File: config.mk
export PLATFORM = asap7
export DESIGN_NAME = w_bcd_converter
export DESIGN_NICKNAME = d
export VERILOG_FILES = /design/src/rtl/w_bcd_converter.sv
export SDC_FILE = /design/constraint.sdc
export NUM_CORES = 1
export LEC_CHECK = 0
export BUFFER_PORTS_ARGS = -buffer_cell BUFx2_ASAP7_75t_R
export CAP_MARGIN = 20
export CORE_ASPECT_RATIO = 2
export CORE_MARGIN = 1.2
export CORE_UTILIZATION = 45
export CORNER = WC
export DETAILED_ROUTE_END_ITERATION = 7
export PLACE_DENSITY = 0.67
export SYNTH_ARGS = -nofsm -noshare
export SYNTH_HDL_FRONTEND = slang
export SYNTH_SLANG_ARGS = --single-unit
File: constraint.sdc
# times in ps, capacitances in fF
create_clock -name clk -period 372 [get_ports clk]
set_input_delay 111.6 -clock clk [delete_from_list [all_inputs] [get_ports clk]]
set_output_delay 111.6 -clock clk [all_outputs]
set_load 2 [all_outputs]
File: src/rtl/w_bcd_converter.sv
// Sequential binary-to-BCD converter (shift-add-3), one input bit per clock.
// Conversions start on in_valid, or automatically when w_in changes if AUTO is set.
module w_bcd_converter #(
    parameter int IN_W   = 5,
    parameter int DIGITS = 2,
    parameter bit AUTO   = 1'b1
) (
    input  logic                  clk,
    input  logic                  reset,
    input  logic [IN_W-1:0]       w_in,
    input  logic                  in_valid,
    output logic                  in_ready,
    output logic [3:0]            count1,
    output logic [3:0]            count2,
    output logic [4*DIGITS-1:0]   bcd_all,
    output logic                  busy,
    output logic                  done
);
    localparam int BW = 4 * DIGITS;
    localparam int CW = (IN_W > 1) ? $clog2(IN_W) : 1;

    if ((10 ** DIGITS) <= (2 ** IN_W) - 1 || DIGITS < 2) begin : g_bad_params
        $error("w_bcd_converter: DIGITS too small for IN_W");
    end

    typedef enum logic {
        IDLE,
        SHIFT
    } state_t;

    state_t            state;
    state_t            state_next;
    logic [IN_W-1:0]   bin;
    logic [IN_W-1:0]   last_w;
    logic [BW-1:0]     bcd;
    logic [BW-1:0]     bcd_adj;
    logic [BW-1:0]     bcd_shift;
    logic [BW-1:0]     bcd_q;
    logic [CW-1:0]     bitcnt;
    logic              start;
    logic              last_bit;

    // add-3 correction on every nibble before the shift
    always_comb begin
        bcd_adj = bcd;
        for (int unsigned i = 0; i < DIGITS; i++) begin
            if (bcd[4*i +: 4] >= 4'd5) begin
                bcd_adj[4*i +: 4] = bcd[4*i +: 4] + 4'd3;
            end
        end
    end

    assign bcd_shift = {bcd_adj[BW-2:0], bin[IN_W-1]};
    assign last_bit  = (bitcnt == CW'(IN_W - 1));

    always_comb begin
        state_next = state;
        in_ready   = 1'b0;
        busy       = 1'b0;
        start      = in_valid || (AUTO && (w_in != last_w));
        case (state)
            IDLE: begin
                in_ready = 1'b1;
                if (start) begin
                    state_next = SHIFT;
                end
            end
            SHIFT: begin
                busy = 1'b1;
                if (last_bit) begin
                    state_next = IDLE;
                end
            end
            default: state_next = IDLE;
        endcase
    end

    always_ff @(posedge clk) begin
        if (reset) begin
            state  <= IDLE;
            bin    <= '0;
            last_w <= '0;
            bcd    <= '0;
            bcd_q  <= '0;
            bitcnt <= '0;
            done   <= 1'b0;
        end else begin
            state <= state_next;
            done  <= 1'b0;
            case (state)
                IDLE: begin
                    if (start) begin
                        bin    <= w_in;
                        last_w <= w_in;
                        bcd    <= '0;
                        bitcnt <= '0;
                    end
                end
                SHIFT: begin
                    bcd    <= bcd_shift;
                    bin    <= bin << 1;
                    bitcnt <= bitcnt + CW'(1);
                    if (last_bit) begin
                        bcd_q <= bcd_shift;
                        done  <= 1'b1;
                    end
                end
                default: ;
            endcase
        end
    end

    assign bcd_all = bcd_q;
    assign count1  = bcd_q[3:0];
    assign count2  = bcd_q[7:4];

endmodule

File: asap7_excerpts/config.mk
# Some lines of asap7/config.mk
# A value set with ?= is a default, which the design's own settings replace.
export DONT_USE_CELLS          = *x1p*_ASAP7* *xp*_ASAP7*
export DONT_USE_CELLS          += SDF* ICG*
export IO_PLACER_H             ?= M4
export IO_PLACER_V             ?= M5
export MIN_ROUTING_LAYER       ?= M2
export MIN_CLK_ROUTING_LAYER   ?= M4
export MAX_ROUTING_LAYER       ?= M7
File: asap7_excerpts/tech.lef
# Some lines of asap7/lef/asap7_tech_1x_201209.lef
LAYER M1
  TYPE ROUTING ;
  DIRECTION VERTICAL ;
  PITCH 0.036 ;
  WIDTH 0.018 ;
END M1
LAYER M2
  TYPE ROUTING ;
  DIRECTION HORIZONTAL ;
  WIDTH 0.018 ;
  PITCH 0.045 0.036 ;
END M2
LAYER M3
  TYPE ROUTING ;
  DIRECTION VERTICAL ;
  PITCH 0.036 ;
  WIDTH 0.018 ;
END M3
LAYER M4
  TYPE ROUTING ;
  DIRECTION HORIZONTAL ;
  PITCH 0.048 ;
  WIDTH 0.024 ;
END M4
LAYER M5
  TYPE ROUTING ;
  DIRECTION VERTICAL ;
  PITCH 0.048 ;
  WIDTH 0.024 ;
END M5
LAYER M6
  TYPE ROUTING ;
  DIRECTION HORIZONTAL ;
  PITCH 0.064 ;
  WIDTH 0.032 ;
END M6
LAYER M7
  TYPE ROUTING ;
  DIRECTION VERTICAL ;
  PITCH 0.064 ;
  WIDTH 0.032 ;
  TYPE ROUTING ;
  DIRECTION VERTICAL ;
END M7
# Some lines of asap7/lef/asap7sc7p5t_28_R_1x_220121a.lef
SITE asap7sc7p5t
  CLASS CORE ;
  SIZE 0.054 BY 0.270 ;
END asap7sc7p5t
File: asap7_excerpts/setRC.tcl
# Some lines of asap7/setRC.tcl
# Resistance in kohm and capacitance in fF, per um of wire. Final timing uses extracted values instead.
set_layer_rc -layer M2 -resistance 4.62311E-02 -capacitance 1.84542E-01
set_layer_rc -layer M3 -resistance 3.63251E-02 -capacitance 1.53955E-01
set_layer_rc -layer M4 -resistance 2.03083E-02 -capacitance 1.89434E-01
set_layer_rc -layer M5 -resistance 1.93005E-02 -capacitance 1.71593E-01
set_layer_rc -layer M6 -resistance 1.18619E-02 -capacitance 1.76146E-01
set_layer_rc -layer M7 -resistance 1.25311E-02 -capacitance 1.47030E-01
set_wire_rc -signal -resistance 3.23151E-02 -capacitance 1.73323E-01
set_wire_rc -clock -resistance 5.13971E-02 -capacitance 1.44549E-01
File: asap7_excerpts/cells.lib
/* An excerpt, not the whole library; the values are those that the flow read. It holds, for a
   selection of cell families, the type with the most instances after synthesis of the first run.
   Some cells of the worst setup path after layout of the first run are included. Some of that
   path's arcs have their delay table, in full. Of an arc's conditions, only those that set its
   delay on the path are kept. All files have the units and conditions of the first. Everything else
   is left out. */
/* asap7/lib/NLDM/asap7sc7p5t_AO_RVT_SS_nldm_211120.lib.gz */
library (asap7sc7p5t_AO_RVT_SS_nldm_211120) {
  delay_model : table_lookup;
  capacitive_load_unit (1,ff);
  leakage_power_unit : "1pW";
  time_unit : "1ps";
  voltage_unit : "1V";
  input_threshold_pct_fall : 50;
  input_threshold_pct_rise : 50;
  nom_temperature : 100;
  nom_voltage : 0.63;
  output_threshold_pct_fall : 50;
  output_threshold_pct_rise : 50;
  slew_lower_threshold_pct_fall : 10;
  slew_lower_threshold_pct_rise : 10;
  slew_upper_threshold_pct_fall : 90;
  slew_upper_threshold_pct_rise : 90;
  operating_conditions (PVT_0P63V_100C) {
    process : 1;
    temperature : 100;
    voltage : 0.63;
  }
  lu_table_template (delay_template_7x7_x1) {
    variable_1 : input_net_transition;
    variable_2 : total_output_net_capacitance;
  }
  cell (AO22x1_ASAP7_75t_R) {
    area : 0.13122;
    pin (Y) {
      direction : output;
      function : "(A1 * A2) + (B1 * B2)";
      timing () {
        related_pin : "B2";
        timing_sense : positive_unate;
        timing_type : combinational;
        when : "(!A1 * A2 * B1)";
        cell_fall (delay_template_7x7_x1) {
          index_1 ("5, 10, 20, 40, 80, 160, 320");
          index_2 ("0.72, 1.44, 2.88, 5.76, 11.52, 23.04, 46.08");
          values ( \
            "36.4809, 41.5297, 49.8823, 64.8289, 93.138, 148.983, 260.398", \
            "37.6888, 42.7444, 51.16, 66.0566, 94.3556, 150.215, 261.618", \
            "40.3512, 45.3815, 53.7974, 68.712, 97.0183, 152.882, 264.293", \
            "46.5119, 51.3908, 59.9679, 74.8862, 103.198, 159.066, 270.477", \
            "56.741, 61.9507, 70.7257, 85.6936, 114.175, 169.52, 280.965", \
            "70.3419, 75.8743, 84.7821, 100.153, 128.823, 184.834, 296.235", \
            "88.2868, 94.3121, 103.832, 119.609, 148.43, 204.758, 316.631" \
          );
        }
      }
    }
    pin (A1) {
      direction : input;
      capacitance : 0.347415;
    }
    pin (A2) {
      direction : input;
      capacitance : 0.380679;
    }
    pin (B1) {
      direction : input;
      capacitance : 0.36981;
    }
    pin (B2) {
      direction : input;
      capacitance : 0.395381;
    }
  }
}
/* asap7/lib/NLDM/asap7sc7p5t_INVBUF_RVT_SS_nldm_220122.lib.gz */
library (asap7sc7p5t_INVBUF_RVT_SS_nldm_211120) {
  lu_table_template (delay_template_7x7_x1) {
    variable_1 : input_net_transition;
    variable_2 : total_output_net_capacitance;
  }
  cell (BUFx2_ASAP7_75t_R) {
    area : 0.0729;
    leakage_power () {
      value : 1885.9;
    }
    pin (Y) {
      direction : output;
      function : "A";
    }
    pin (A) {
      direction : input;
      capacitance : 0.5065;
    }
  }
  cell (BUFx6f_ASAP7_75t_R) {
    area : 0.1458;
    pin (Y) {
      direction : output;
      function : "A";
      timing () {
        related_pin : "A";
        timing_sense : positive_unate;
        timing_type : combinational;
        cell_fall (delay_template_7x7_x1) {
          index_1 ("5, 10, 20, 40, 80, 160, 320");
          index_2 ("2.88, 5.76, 11.52, 23.04, 46.08, 92.16, 184.32");
          values ( \
            "23.4347, 26.8166, 32.4494, 42.4492, 61.4884, 99.0754, 174.014", \
            "25.3251, 28.6431, 34.2268, 44.2316, 63.2571, 100.827, 175.808", \
            "28.8082, 32.1925, 37.8381, 47.8333, 66.8814, 104.484, 179.415", \
            "35.6888, 39.0962, 44.7122, 54.6717, 73.7153, 111.175, 186.126", \
            "45.8207, 49.4843, 55.4354, 65.6246, 84.6795, 122.125, 197.015", \
            "59.1864, 63.2342, 69.599, 80.1976, 99.4632, 136.81, 211.456", \
            "76.2117, 80.7925, 87.8708, 99.0524, 118.571, 156.154, 230.7" \
          );
        }
      }
    }
    pin (A) {
      direction : input;
      capacitance : 1.11924;
    }
  }
  cell (INVx1_ASAP7_75t_R) {
    area : 0.04374;
    leakage_power () {
      value : 707.158;
    }
    pin (Y) {
      direction : output;
      function : "!A";
    }
    pin (A) {
      direction : input;
      capacitance : 0.578766;
    }
  }
}
/* asap7/lib/NLDM/asap7sc7p5t_SEQ_RVT_SS_nldm_220123.lib */
library (asap7sc7p5t_SEQ_RVT_SS_nldm_220123) {
  cell (DFFHQNx1_ASAP7_75t_R) {
    area : 0.2916;
    leakage_power () {
      value : 3148.24;
    }
    pin (QN) {
      direction : output;
      function : "IQN";
    }
    pin (CLK) {
      direction : input;
      capacitance : 0.446638;
    }
    pin (D) {
      direction : input;
      capacitance : 0.524726;
    }
    ff (IQN,IQNN) {
      clocked_on : "CLK";
      next_state : "!D";
    }
  }
}
/* asap7/lib/NLDM/asap7sc7p5t_SIMPLE_RVT_SS_nldm_211120.lib.gz */
library (asap7sc7p5t_SIMPLE_RVT_SS_nldm_211120) {
  lu_table_template (delay_template_7x7_x1) {
    variable_1 : input_net_transition;
    variable_2 : total_output_net_capacitance;
  }
  cell (NAND2x1_ASAP7_75t_R) {
    area : 0.08748;
    leakage_power () {
      value : 1019.9;
    }
    pin (Y) {
      direction : output;
      function : "(!A) + (!B)";
    }
    pin (A) {
      direction : input;
      capacitance : 0.924899;
    }
    pin (B) {
      direction : input;
      capacitance : 0.924444;
    }
  }
  cell (OR4x1_ASAP7_75t_R) {
    area : 0.10206;
    leakage_power () {
      value : 1032.95;
    }
    pin (Y) {
      direction : output;
      function : "(A) + (B) + (C) + (D)";
    }
    pin (A) {
      direction : input;
      capacitance : 0.553988;
    }
    pin (B) {
      direction : input;
      capacitance : 0.50988;
    }
    pin (C) {
      direction : input;
      capacitance : 0.505853;
    }
    pin (D) {
      direction : input;
      capacitance : 0.524946;
    }
  }
  cell (OR5x1_ASAP7_75t_R) {
    area : 0.11664;
    pin (Y) {
      direction : output;
      function : "(A) + (B) + (C) + (D) + (E)";
      timing () {
        related_pin : "D";
        timing_sense : positive_unate;
        timing_type : combinational;
        cell_fall (delay_template_7x7_x1) {
          index_1 ("5, 10, 20, 40, 80, 160, 320");
          index_2 ("0.72, 1.44, 2.88, 5.76, 11.52, 23.04, 46.08");
          values ( \
            "69.546, 76.6316, 87.8139, 105.88, 136.812, 193.92, 305.612", \
            "70.6704, 77.7571, 88.9359, 107.023, 137.926, 195.044, 306.767", \
            "72.6214, 79.7066, 90.896, 108.955, 139.894, 196.992, 308.696", \
            "75.9131, 82.9926, 94.1743, 112.245, 143.154, 200.287, 311.997", \
            "81.584, 88.6694, 99.8168, 117.873, 148.839, 205.947, 317.661", \
            "89.0666, 96.4455, 108.16, 126.682, 158.154, 215.469, 327.197", \
            "99.0578, 106.962, 119.133, 138.457, 170.528, 228.652, 341.015" \
          );
        }
      }
    }
    pin (A) {
      direction : input;
      capacitance : 0.483058;
    }
    pin (B) {
      direction : input;
      capacitance : 0.434739;
    }
    pin (C) {
      direction : input;
      capacitance : 0.433194;
    }
    pin (D) {
      direction : input;
      capacitance : 0.434474;
    }
    pin (E) {
      direction : input;
      capacitance : 0.47167;
    }
  }
}
* After elaboration in Yosys (flattened, before gate mapping)
Cells that the tools add are included.
Word-level totals: output and inout port bits 19, register bits 31, word-level logic and storage cells 34, input port bits 8
Operators by class: $add $sub $neg 3, bitwise gates (word level) 1, order comparisons 2, equal/unequal tests 3, reductions and logical operators 4, multiplexer cells 14
Operators by type and width (count):
- case mux 8 bit (2 select lines) | 1
- case mux 5 bit (2 select lines) | 1
- >= comparator 4 x 3 -> 1 bit (second input constant) | 2
- two-way mux 8 bit | 1
- two-way mux 3 bit | 2
- case mux 3 bit (2 select lines) | 1
- two-way mux 1 bit | 5
- two-way mux 5 bit | 1
- != test 5 bit | 1
- adder 4 x 2 -> 4 bit (second input constant) | 1
- two-way mux 4 bit | 1
- AND reduction 2 bit | 2
- adder 3 x 1 -> 3 bit (second input constant) | 1
- adder 3 x 2 -> 3 bit (second input constant) | 1
- == test 3 bit (second input constant) | 1
- != test 2 bit (second input constant) | 1
- case mux 1 bit (2 select lines) | 1
- OR reduction 2 bit | 1
- logical OR 1 bit | 1
- NOT 1 bit | 1

* Depth between registers and ports, before layout
Gate-level depths: netlist of the first run.
depth after elaboration 4, gate-level depth with buffers 7, depth with buffers taken out 4

* Worst setup path before layout of the first run
Ideal clock, no wire load.
path type input to register, start in w_in[0], end reg bcd[2], stages 5, library setup time 29.9 ps, path slack -11.1 ps, required time 342.1 ps, path buffers 1, arrival time 353.2 ps, path through AO22x1 > OR5x1 > OR4x1 > BUFx6f > OAI22x1
On the way: word-level cells in the longest chain between the ends 3
Ends and longest elaborated chain:
- from (decl) | line 10 | input logic [IN_W-1:0] w_in,
- != test 5 bit | line 60 | start = in_valid || (AUTO && (w_in != last_w));
- logical OR 1 bit | line 60
- != test 2 bit (no line)
- to (signal assigned) | line 100 | bcd <= bcd_shift;
- to (decl) | line 35 | logic [BW-1:0] bcd;
Every way passes these cells. A chain may end at the register's enable or synchronous reset.

* Worst setup path in the final report of the first run
start reg last_w[1], end reg bcd[1]
On the way: word-level cells in the longest chain between the ends 3
Ends and longest elaborated chain:
- from (decl) | line 34 | logic [IN_W-1:0] last_w;
- from (signal assigned) | line 94 | last_w <= w_in;
- != test 5 bit | line 60
- logical OR 1 bit | line 60
- != test 2 bit (no line)
Every way passes these cells.

* The excerpt's cells in the synthesized netlist of the first run
Instances and area:
- DFFHQNx1 | count 31, area of all instances 9.040 um^2
- INVx1 | count 24, area of all instances 1.050 um^2
- BUFx2 | count 20, area of all instances 1.458 um^2
- NAND2x1 | count 13, area of all instances 1.137 um^2
- OR4x1 | count 9, area of all instances 0.919 um^2
- BUFx6f | count 2, area of all instances 0.292 um^2
- AO22x1 | count 2, area of all instances 0.262 um^2
- OR5x1 | count 1, area of all instances 0.117 um^2
- other types (23) | count 90, area of all instances 10.381 um^2
- total | count 192, area of all instances 24.655 um^2

* Slew, load and delay along the final worst setup path of the first run
With extracted wires. A load is pins plus wire; the timer also models wire resistance, so a delay can differ from the table's value at that load.
Launch: path type register to register, clock arrival at the launching flip-flop 73.5 ps
Arcs:
- DFFHQNx1 | timing arc CLK -> QN, edge in and out rise -> fall, wire delay to the input 0.0 ps, input transition 42.6 ps, fanout 2, load capacitance 1.47 fF, arc delay 90.4 ps, output arrival 163.9 ps
- AO22x1 | timing arc B2 -> Y, edge in and out fall -> fall, wire delay to the input 0.2 ps, input transition 40.4 ps, fanout 1, load capacitance 0.89 fF, arc delay 47.7 ps, output arrival 211.9 ps
- OR5x1 | timing arc D -> Y, edge in and out fall -> fall, wire delay to the input 0.1 ps, input transition 19.1 ps, fanout 2, load capacitance 1.59 fF, arc delay 80.7 ps, output arrival 292.6 ps
- OR4x1 | timing arc C -> Y, edge in and out fall -> fall, wire delay to the input 0.1 ps, input transition 35.7 ps, fanout 1, load capacitance 1.23 fF, arc delay 65.8 ps, output arrival 358.5 ps
- BUFx6f | timing arc A -> Y, edge in and out fall -> fall, wire delay to the input 0.1 ps, input transition 28.0 ps, fanout 7, load capacitance 8.28 fF, arc delay 36.7 ps, output arrival 395.2 ps
- OAI22x1 | timing arc B1 -> Y, edge in and out fall -> rise, wire delay to the input 0.9 ps, input transition 23.1 ps, fanout 1, load capacitance 0.80 fF, arc delay 22.6 ps, output arrival 418.8 ps
At the end point: arrival time 418.9 ps, required time 421.5 ps, path slack 2.6 ps

==> results.sh, run 1 <==
export IMPL_ys_ff_latch=31
export IMPL_wl_m3_um=275
export IMPL_numCtsBuffers=5
export IMPL_vdd_drop_max_v=0.00343
export IMPL_yosysTopAreaCell="DFFHQNx1"
export IMPL_finalCritPeriodShare_pct=99.3
export IMPL_ys_flop_type="DFFHQNx1"
export IMPL_ys_warn_count=1
export IMPL_power_density_mw_per_mm2=5020
export IMPL_path_clk_slew_ps=43
export IMPL_ys_top_cells_by_area="DFFHQNx1 37%, BUFx2 5.9%, NAND2x1 4.6%"
export IMPL_p_leak_nw=366
export IMPL_start_kind="flip-flop"
export IMPL_slew_viol_final=0
export IMPL_fin_area_um2=30.4
export IMPL_fp_row_count=38
export IMPL_postCtsHoldBufs=0
export IMPL_clock_root_buffer="BUFx2"
export IMPL_routedLengthm2_um=149
export IMPL_route_detailed_drc=0
export IMPL_synth_most_common_cell="DFFHQNx1"
export IMPL_vias=1766
export IMPL_worst_pin_slew_ps=120
export IMPL_fin_nets=242
export IMPL_antenna_cells=0
export IMPL_clock_sinks=31
export IMPL_rrSetupSlack_ps=3
export IMPL_required_ps=421
export IMPL_ant_nets=0
export IMPL_syn_area_um2=24.7
export IMPL_clkLatencyLatePin_ps=76
export IMPL_die_h_um=12.9
export IMPL_criticalPathCategory="reg -> reg"
export IMPL_grt_max_degree=13
export IMPL_power_uw=153
export IMPL_syn_instance_count=192
export IMPL_skew_ps=8.38
export IMPL_grt_remaining_overflow=0
export IMPL_place_area_um2=29.0
export IMPL_crit_path_end_kind="flip-flop"
export IMPL_p_clk_share_pct=30.3
export IMPL_dr_pass1_iters=2
export IMPL_yosys_top_cells_count="31 x DFFHQNx1, 24 x INVx1, 20 x BUFx2, 13 x NAND2x1"
export IMPL_power_internal_uw=111
export IMPL_drive_above_1_share_pct=43.4
export IMPL_ios=27
export IMPL_io_buffer_count=26
export IMPL_fmaxAchievable_mhz=2710
export IMPL_crit_chain="AO22x1 -> OR5x1 -> OR4x1 -> BUFx6f -> OAI22x1"
export IMPL_core_um2=53.2
export IMPL_cts_max_level=2
export IMPL_drt_wirelength_per_cell_um=1.51
export IMPL_holdCritPathClass="in -> reg"
export IMPL_ys_async_sr_fraction_pct=0
export IMPL_grt_pass1_wl_um=805
export IMPL_fp_dieW_um=7.63
export IMPL_grt_usage_pct=6.42
export IMPL_slew_headroom_pct=62.6
export IMPL_synth_top_area_share_pct=36.7
export IMPL_synth_net_count=200
export IMPL_synth_area_per_cell_um2=0.128
export IMPL_die_area_um2=98.2
export IMPL_rsz0062_at_grt="yes"
export IMPL_setup_violations=0
export IMPL_cp_max_fo=7
export IMPL_critPathSlowestCell="DFFHQNx1"
export IMPL_seq_area_frac_synth_pct=36.7
export IMPL_grt_pass1_vias=1842
export IMPL_fin_crit_ps=369
export IMPL_combPwrFrac_pct=16.1
export IMPL_dr_wl_m4_um=33
export IMPL_netSwitchingFraction_pct=26.9
export IMPL_gp_congestion=0.532
export IMPL_hold_viol_final=0
export IMPL_dpl_hpwl_um=370
export IMPL_start_util_pct=46.4
export IMPL_pwr_share_seq_pct=53.6
export IMPL_cp_slowest_stage_delay_ps=90
export IMPL_cap_viol_max_count=0
export IMPL_area_growth_pct=23.3
export IMPL_initialDrtViolationCount=24
export IMPL_clockBufferDepth=2
export IMPL_yosysUniqueCellTypes=31
export IMPL_status="finished clean"
export IMPL_routed_wl_um=469
export IMPL_vias_per_cell=5.68
export IMPL_cts_tree="done"
export IMPL_switchingPower_uw=41.1
export IMPL_crit_arrival_ps=419
[placed cells by master (no fill, tap or decap)]
cell,count
AND2x2,9
NAND2x1,12
INVx1,23
OR4x1,9
OAI21x1,7
BUFx4f,3
OAI22x1,6
NOR2x1,8
AND3x1,1
OR4x2,2
BUFx3,5
XOR2x2,2
AOI21x1,3
AOI211x1,5
OR3x1,8
OA211x2,7
AND5x2,1
INVx2,1
DFFHQNx1,31
AND4x1,4
AO22x1,2
BUFx2,57
BUFx6f,2
XNOR2x2,1
XNOR2x1,1
AOI22x1,1
OA21x2,3
AOI221x1,5
OR2x2,6
AO21x1,6
NAND2x2,1
AND4x2,2
OR5x1,1
[worst paths after layout]
kind / start / endpoint / cells after the start
min: reset / bitcnt[1] / 2
max: last_w[1] / bcd[1] / 5
min reg2reg: bin[4] / bcd[0] / 1
max reg2reg: last_w[1] / bcd[1] / 5
[per-layer routing]
layer,part of all wire [%],global-route usage [%],vias to the layer above
M7,0,0,-
M6,0,0,0
M5,2.1,2.08,0
M4,7.0,2.10,10
M3,59,15.5,61
M2,32,11.0,961
M1,-,-,734
[power by group through the flow]
stage / clock network (mW) / registers [mW] / logic [mW]
after global routing: 0.0499 / 0.0820 / 0.0259
after floorplan: 0 / 0.0855 / 0.0157
final: 0.0463 / 0.0818 / 0.0246
after CTS: 0.0473 / 0.0818 / 0.0241
after detailed placement: 0 / 0.0851 / 0.0226
after global placement: 0 / 0.0850 / 0.0224
[worst max-delay path, delay by kind of cell (launching register included)]
kind,cells,cell delay (ps)
simple gates,2,146
flops,1,90
compound gates,2,70
buf+inv,1,37
[flip-flops by register name, summed over array words and instances (netlist names)]
| signal | count |
|---|---|
| bin | 5 |
| bcd_all | 8 |
| state | 1 |
| bitcnt | 3 |
| done | 1 |
| bcd | 8 |
| last_w | 5 |
[area by class of cell]
type                            instances  area (um^2)
Sequential cell                        31         9.04
Timing Repair Buffer                   59         4.56
Fill cell                             287         22.8
Tap cell                               76         2.22
Inverter                               24         1.06
Multi-Input combinational cell        113         12.8
Clock buffer                            8        0.671
[per-stage QoR]
step | hold WS, ps | setup slack [ps] | util [%] | std cells | setup TNS (ps)
2_1_floorplan | 74.8 | -3.13 | - | 192 | -14.4
3_5_place_dp | 79.7 | -40.8 | 54.5 | 297 | -614
5_1_grt | 59.3 | -2.68 | 57.2 | 311 | -9.45
6_report | 64.5 | 2.61 | 57.2 | 311 | 0
4_1_cts | 60.6 | 0.465 | 56.9 | 310 | 0
3_3_place_gp | 76.8 | -39.0 | 54.5 | 297 | -600
[kinds of logic after synthesis]
group / count (synthesis) / synth area share [%]
compound gates: 45 / 24.3
xor+xnor: 4 / 2.66
buf+inv: 48 / 12.2
flops: 31 / 36.7
simple gates: 64 / 24.2
[timing repair]
item	CTS	global route
endpoints found under the hold margin	0	0
pin swaps	1	3
setup buffers	4	1
resized for setup	4	2
cloned	1	0
setup endpoints to repair	5	12
(Power assumes the default switching activity.)
==> inputs of run 2 (changes only) <==
--- a/config.mk
+++ b/config.mk
@@ -11,6 +11,7 @@
 export CORE_MARGIN = 1.2
 export CORE_UTILIZATION = 45
 export CORNER = WC
+export CTS_BUF_LIST = BUFx2_ASAP7_75t_R
 export DETAILED_ROUTE_END_ITERATION = 7
 export PLACE_DENSITY = 0.67
 export SYNTH_ARGS = -nofsm -noshare
==> results.sh, run 2 (same netlist as run 1, synthesis figures left out) <==
export IMPL_holdCritPathClass="in -> reg"
export IMPL_min_delay_start="reset"
export IMPL_holdPathEnd="bitcnt[1]"
export IMPL_rrSetupSlack_ps=1
export IMPL_switchingPower_uw=41.5
export IMPL_cp_max_fo=7
export IMPL_grt_pass1_vias=1841
export IMPL_drive_above_1_share_pct=43.4
export IMPL_final_cell_mix="57 x BUFx2, 31 x DFFHQNx1, 23 x INVx1"
export IMPL_start_kind="flip-flop"
export IMPL_vias_per_cell=5.70
export IMPL_criticalPathCategory="reg -> reg"
export IMPL_worst_pin_slew_ps=122
export IMPL_critPathSlowestCell="DFFHQNx1"
export IMPL_gp_congestion=0.532
export IMPL_initialDrtViolationCount=24
export IMPL_netSwitchingFraction_pct=28.3
export IMPL_path_clk_slew_ps=44
export IMPL_cp_slowest_stage_delay_ps=91
export IMPL_worstHoldPathCells=2
export IMPL_numCtsBuffers=5
export IMPL_reg2reg_from="last_w[1]"
export IMPL_fmaxAchievable_mhz=2700
export IMPL_cap_viol_max_count=0
export IMPL_power_internal_uw=105
export IMPL_clockBufferDepth=2
export IMPL_clock_sinks=31
export IMPL_clkLatencyLatePin_ps=77
export IMPL_dp_cells=297
export IMPL_crit_chain="AO22x1 -> OR5x1 -> OR4x1 -> BUFx6f -> OAI22x1"
export IMPL_routed_wl_um=468
export IMPL_core_um2=53.2
export IMPL_vdd_drop_max_v=0.00314
export IMPL_fin_crit_ps=371
export IMPL_rr_endpoint="bcd[1]"
export IMPL_power_density_mw_per_mm2=4840
export IMPL_setup_tns_ps=0
export IMPL_io_buffer_count=26
export IMPL_hold_viol_final=0
export IMPL_clock_root_buffer="BUFx2"
export IMPL_ant_nets=0
export IMPL_postCtsHoldBufs=0
export IMPL_combPwrFrac_pct=16.8
export IMPL_rsz0062_at_grt="yes"
export IMPL_setup_violations=0
export IMPL_die_area_um2=98.2
export IMPL_drt_wirelength_per_cell_um=1.50
export IMPL_dr_pass1_iters=2
export IMPL_final_core_util_pct=56.9
export IMPL_fin_cells=311
export IMPL_grt_remaining_overflow=0
export IMPL_dpl_hpwl_um=370
export IMPL_start_util_pct=46.4
export IMPL_required_ps=421
export IMPL_ios=27
export IMPL_vias=1772
export IMPL_ff2ff_path_depth=5
export IMPL_fp_row_count=38
export IMPL_layout_commonest_cell="BUFx2"
export IMPL_cts_tree="done"
export IMPL_grt_pass1_wl_um=804
export IMPL_fin_nets=242
export IMPL_crit_arrival_ps=420
export IMPL_area_growth_pct=22.8
export IMPL_slew_headroom_pct=62.0
export IMPL_p_leak_nw=363
export IMPL_grt_usage_pct=6.37
export IMPL_antenna_cells=0
export IMPL_die_h_um=12.9
export IMPL_grt_max_degree=13
export IMPL_cts_max_level=2
export IMPL_crit_path_end_kind="flip-flop"
export IMPL_pwr_share_seq_pct=55.8
export IMPL_p_clk_share_pct=27.5
export IMPL_slew_viol_final=0
export IMPL_status="finished clean"
export IMPL_skew_ps=9.09
export IMPL_route_detailed_drc=0
export IMPL_fp_dieW_um=7.63
export IMPL_finalCritPeriodShare_pct=99.6
-- run 2: cell count changes in the layout (fill, tap and decap cells not counted), sizes merged --
cell	change
BUF	-2
INV	+2
-- run 2: through the flow --
step	hold slack [ps]	power [mW]	instance area [um^2]	setup slack [ps]
global route	59.7	0.151	30.3	-3.73
CTS	60.9	0.147	30.2	1.13
global placement	76.8	0.107	29.0	-39.0
detailed placement	79.7	0.108	29.0	-40.8
finish	63.9	0.147	30.3	1.47
floorplan	74.8	0.101	24.7	-3.13
-- run 2: cell type report --
class                   count  area (um^2)
multi-input cells         113         12.8
repair buffers             59         4.56
inverters                  24         1.06
fillers                   289         22.9
clock inverters             2        0.117
well taps                  76         2.22
flip-flops and latches     31         9.04
clock buffers               6        0.437
-- run 2: power by group through the flow --
stage / Clock [mW] / Sequential [mW] / Combinational (mW)
2_1_floorplan: 0 / 0.0855 / 0.0157
3_3_place_gp: 0 / 0.0850 / 0.0224
3_5_place_dp: 0 / 0.0851 / 0.0226
4_1_cts: 0.0410 / 0.0818 / 0.0242
5_1_grt: 0.0436 / 0.0820 / 0.0259
6_report: 0.0403 / 0.0818 / 0.0246
-- run 2: per-layer routing --
metal	routed length (um)	up-vias	track usage [%]
M1	-	734	-
M2	150	965	11.0
M3	275	63	15.5
M4	32	10	2.10
M5	9	0	1.83
M6	0	0	0
M7	0	-	0
-- run 2: worst max-delay path: cells and delay by family (launching register included) --
kind | cells | cell delay (ps)
and+or+nand+nor | 2 | 146
DFF | 1 | 91
buffers and inverters | 1 | 37
AOI/OAI and AO/OA | 2 | 70
-- run 2: how the worst max path moves through the flow --
| stage | depth (start not counted) | start | slack, ps | endpoint |
|---|---|---|---|---|
| floorplan | 5 | w_in[4] | -3 | bcd[2] |
| global placement | 6 | w_in[4] | -39 | bcd[7] |
| detailed placement | 6 | w_in[4] | -41 | bcd[7] |
| CTS | 5 | last_w[4] | 1 | bcd[7] |
| global route | 5 | last_w[1] | -4 | bcd[2] |
| finish | 5 | last_w[1] | 1 | bcd[1] |
-- run 2: repair_timing --
action                                  4_1_cts  5_1_grt
endpoints found under the hold margin         0        0
endpoints found under the setup margin        5       15
gates resized for setup                       5        1
setup buffers                                 4        1
pin swaps                                     1        4
gates cloned                                  1        0
==> inputs of run 3 (changes only) <==
--- a/config.mk
+++ b/config.mk
@@ -5,6 +5,7 @@
 export SDC_FILE = /design/constraint.sdc
 export NUM_CORES = 1
 export LEC_CHECK = 0
+export ABC_AREA = 1
 export BUFFER_PORTS_ARGS = -buffer_cell BUFx2_ASAP7_75t_R
 export CAP_MARGIN = 20
 export CORE_ASPECT_RATIO = 2
@@ -12,6 +13,7 @@
 export CORE_UTILIZATION = 45
 export CORNER = WC
 export CTS_BUF_LIST = BUFx2_ASAP7_75t_R
+export CTS_CLUSTER_SIZE = 16
 export DETAILED_ROUTE_END_ITERATION = 7
 export PLACE_DENSITY = 0.67
 export SYNTH_ARGS = -nofsm -noshare
==> results.sh, run 3 <==
export IMPL_grt_remaining_overflow=0
export IMPL_criticalPathCategory="reg -> out"
export IMPL_multi_input_area_um2=13.6
export IMPL_grt_pass1_vias=1577
export IMPL_ys_async_sr_fraction_pct=0
export IMPL_combPwrFrac_pct=15.5
export IMPL_dr_pass1_iters=2
export IMPL_core_um2=55.7
export IMPL_worstHoldPathCells=2
export IMPL_postCtsHoldBufs=0
export IMPL_synth_top_area_share_pct=34.7
export IMPL_p_leak_nw=347
export IMPL_yosysUniqueCellTypes=22
export IMPL_rsz0062_at_grt="no"
export IMPL_worst_pin_slew_ps=146
export IMPL_ys_flop_type="DFFHQNx1"
export IMPL_cap_viol_max_count=0
export IMPL_die_h_um=13.2
export IMPL_start_util_pct=46.8
export IMPL_wl_m3_um=230
export IMPL_start_kind="flip-flop"
export IMPL_hold_worst_slack_ps=59.9
export IMPL_fin_cells=314
export IMPL_dpl_hpwl_um=336
export IMPL_ys_warn_count=1
export IMPL_synth_most_common_cell="INVx1"
export IMPL_fp_row_count=39
export IMPL_ant_nets=0
export IMPL_area_growth_pct=16.5
export IMPL_setup_slack_ps=19.4
export IMPL_ios=27
export IMPL_drive_above_1_share_pct=32.6
export IMPL_power_density_mw_per_mm2=4750
export IMPL_synth_area_per_cell_um2=0.127
export IMPL_crit_arrival_ps=241
export IMPL_slew_headroom_pct=54.2
export IMPL_die_area_um2=102
export IMPL_n_fill_cell=326
export IMPL_gp_congestion=0.477
export IMPL_drt_wirelength_per_cell_um=1.33
export IMPL_clkLatencyLatePin_ps=79
export IMPL_grt_pass1_wl_um=679
export IMPL_ys_top_cells_by_area="DFFHQNx1 35%, AOI21x1 9.4%, NAND3x1 8.6%"
export IMPL_initialDrtViolationCount=27
export IMPL_clock_sinks=31
export IMPL_yosysTopAreaCell="DFFHQNx1"
export IMPL_finalCritPeriodShare_pct=94.8
export IMPL_fmaxAchievable_mhz=2840
export IMPL_layout_commonest_cell="BUFx2"
export IMPL_p_clk_share_pct=28.4
export IMPL_setup_tns_ps=0
export IMPL_pre_cts_ws_ps=-0.450
export IMPL_dp_cells=305
export IMPL_pwr_share_seq_pct=56.1
export IMPL_fp_dieW_um=7.78
export IMPL_synth_net_count=213
export IMPL_yosys_top_cells_count="38 x INVx1, 31 x DFFHQNx1, 21 x AOI21x1, 16 x NAND2x1, 15 x OAI21x1"
export IMPL_grt_max_degree=26
export IMPL_clockBufferDepth=2
export IMPL_status="finished clean"
export IMPL_vias_per_cell=5.15
export IMPL_cp_max_fo=3
export IMPL_io_buffer_count=26
export IMPL_setup_violations=0
export IMPL_seq_area_frac_synth_pct=34.7
export IMPL_clock_root_buffer="BUFx2"
export IMPL_numCtsBuffers=5
export IMPL_ff2ff_path_depth=7
export IMPL_rr_endpoint="last_w[2]"
export IMPL_syn_instance_count=205
export IMPL_grt_usage_pct=5.32
export IMPL_antenna_cells=0
export IMPL_final_cell_mix="39 x BUFx2, 38 x INVx1, 30 x DFFHQNx1"
export IMPL_ys_ff_latch=31
export IMPL_skew_ps=9.01
export IMPL_power_internal_uw=101
export IMPL_syn_area_um2=26.1
export IMPL_cts_tree="done"
export IMPL_holdPathEnd="last_w[3]"
export IMPL_holdCritPathClass="in -> reg"
export IMPL_fin_nets=243
export IMPL_netSwitchingFraction_pct=29.9
export IMPL_fin_crit_ps=353
export IMPL_reg2reg_from="state"
export IMPL_route_detailed_drc=0
export IMPL_dr_wl_m4_um=28
export IMPL_rrSetupSlack_ps=25
export IMPL_switchingPower_uw=43.1
export IMPL_vdd_drop_max_v=0.00341
export IMPL_min_delay_start="reset"
export IMPL_seqCellArea_um2=9.05
export IMPL_cts_max_level=2
export IMPL_power_uw=144
export IMPL_crit_path_end_kind="primary output"
export IMPL_required_ps=260
export IMPL_routed_wl_um=417
export IMPL_hold_viol_final=0
export IMPL_routedLengthm2_um=139
export IMPL_path_clk_slew_ps=45
export IMPL_slew_viol_final=0
export IMPL_vias=1617
[run 3: changes by cell type in the layout (fill, tap and decap cells not counted), moves of 8 or more]
| cell | previous run | this run |
|---|---|---|
| OR4x1 | 9 | 0 |
| OAI21x1 | 7 | 15 |
| INVx1 | 23 | 38 |
| AOI21x1 | 3 | 21 |
| BUFx2 | 57 | 39 |
| NAND3x1 | 0 | 14 |
[run 3: worst max path at each step]
stage                        to  slack [ps]  depth (start not counted)  startpoint
final                      busy          19                          2       state
after global routing       busy           4                          2       state
after CTS                  busy           8                          2       state
after detailed placement  state        -0.4                          7     w_in[1]
after global placement    state           3                          7     w_in[1]
after floorplan            busy          12                          4       state
[run 3: stage by stage]
stage,area (um^2),utilization (%)
finish,30.4,54.5
global route,30.4,54.5
CTS,30.3,54.3
detailed placement,29.7,53.3
global placement,29.7,53.3
floorplan,26.1,-
[run 3: power by group through the flow]
stage | clock, mW | combinational, mW | sequential (mW)
after floorplan | 0 | 0.0182 | 0.0840
after global placement | 0 | 0.0222 | 0.0842
after detailed placement | 0 | 0.0223 | 0.0843
after CTS | 0.0420 | 0.0224 | 0.0809
after global routing | 0.0454 | 0.0236 | 0.0811
final | 0.0410 | 0.0224 | 0.0809
[run 3: cell families after synthesis]
kind of cell              synth area share, %
xor gates and xnor gates                 4.92
and+or+nand+nor                          23.0
buffers and inverters                    13.1
DFF                                      34.7
AOI/OAI and AO/OA                        24.3
[run 3: per-layer routing]
metal	share of wire (%)	up-vias	track usage (%)
M7	0	-	0
M6	0	0	0
M5	4.6	0	2.61
M4	6.7	19	2.68
M3	55	44	11.5
M2	33	857	9.08
M1	-	697	-
[run 3: layout make-up]
class	instances	area share, %
Clock buffer	5	1.20
Clock inverter	3	0.624
Inverter	39	5.71
Multi-Input combinational cell	117	44.8
Sequential cell	31	29.8
Tap cell	78	7.49
Timing Repair Buffer	41	10.4
[run 3: worst max-delay path, stage by stage, from the launching register on]
cell and delay, ps:
DFFHQNx2 113, INVx3 21, BUFx3 31
[run 3: timing repair]
action                                  CTS  global route
endpoints found under the hold margin     0             0
setup buffers                             0             1
endpoints found under the setup margin    0             1
gates resized for setup                   0             1
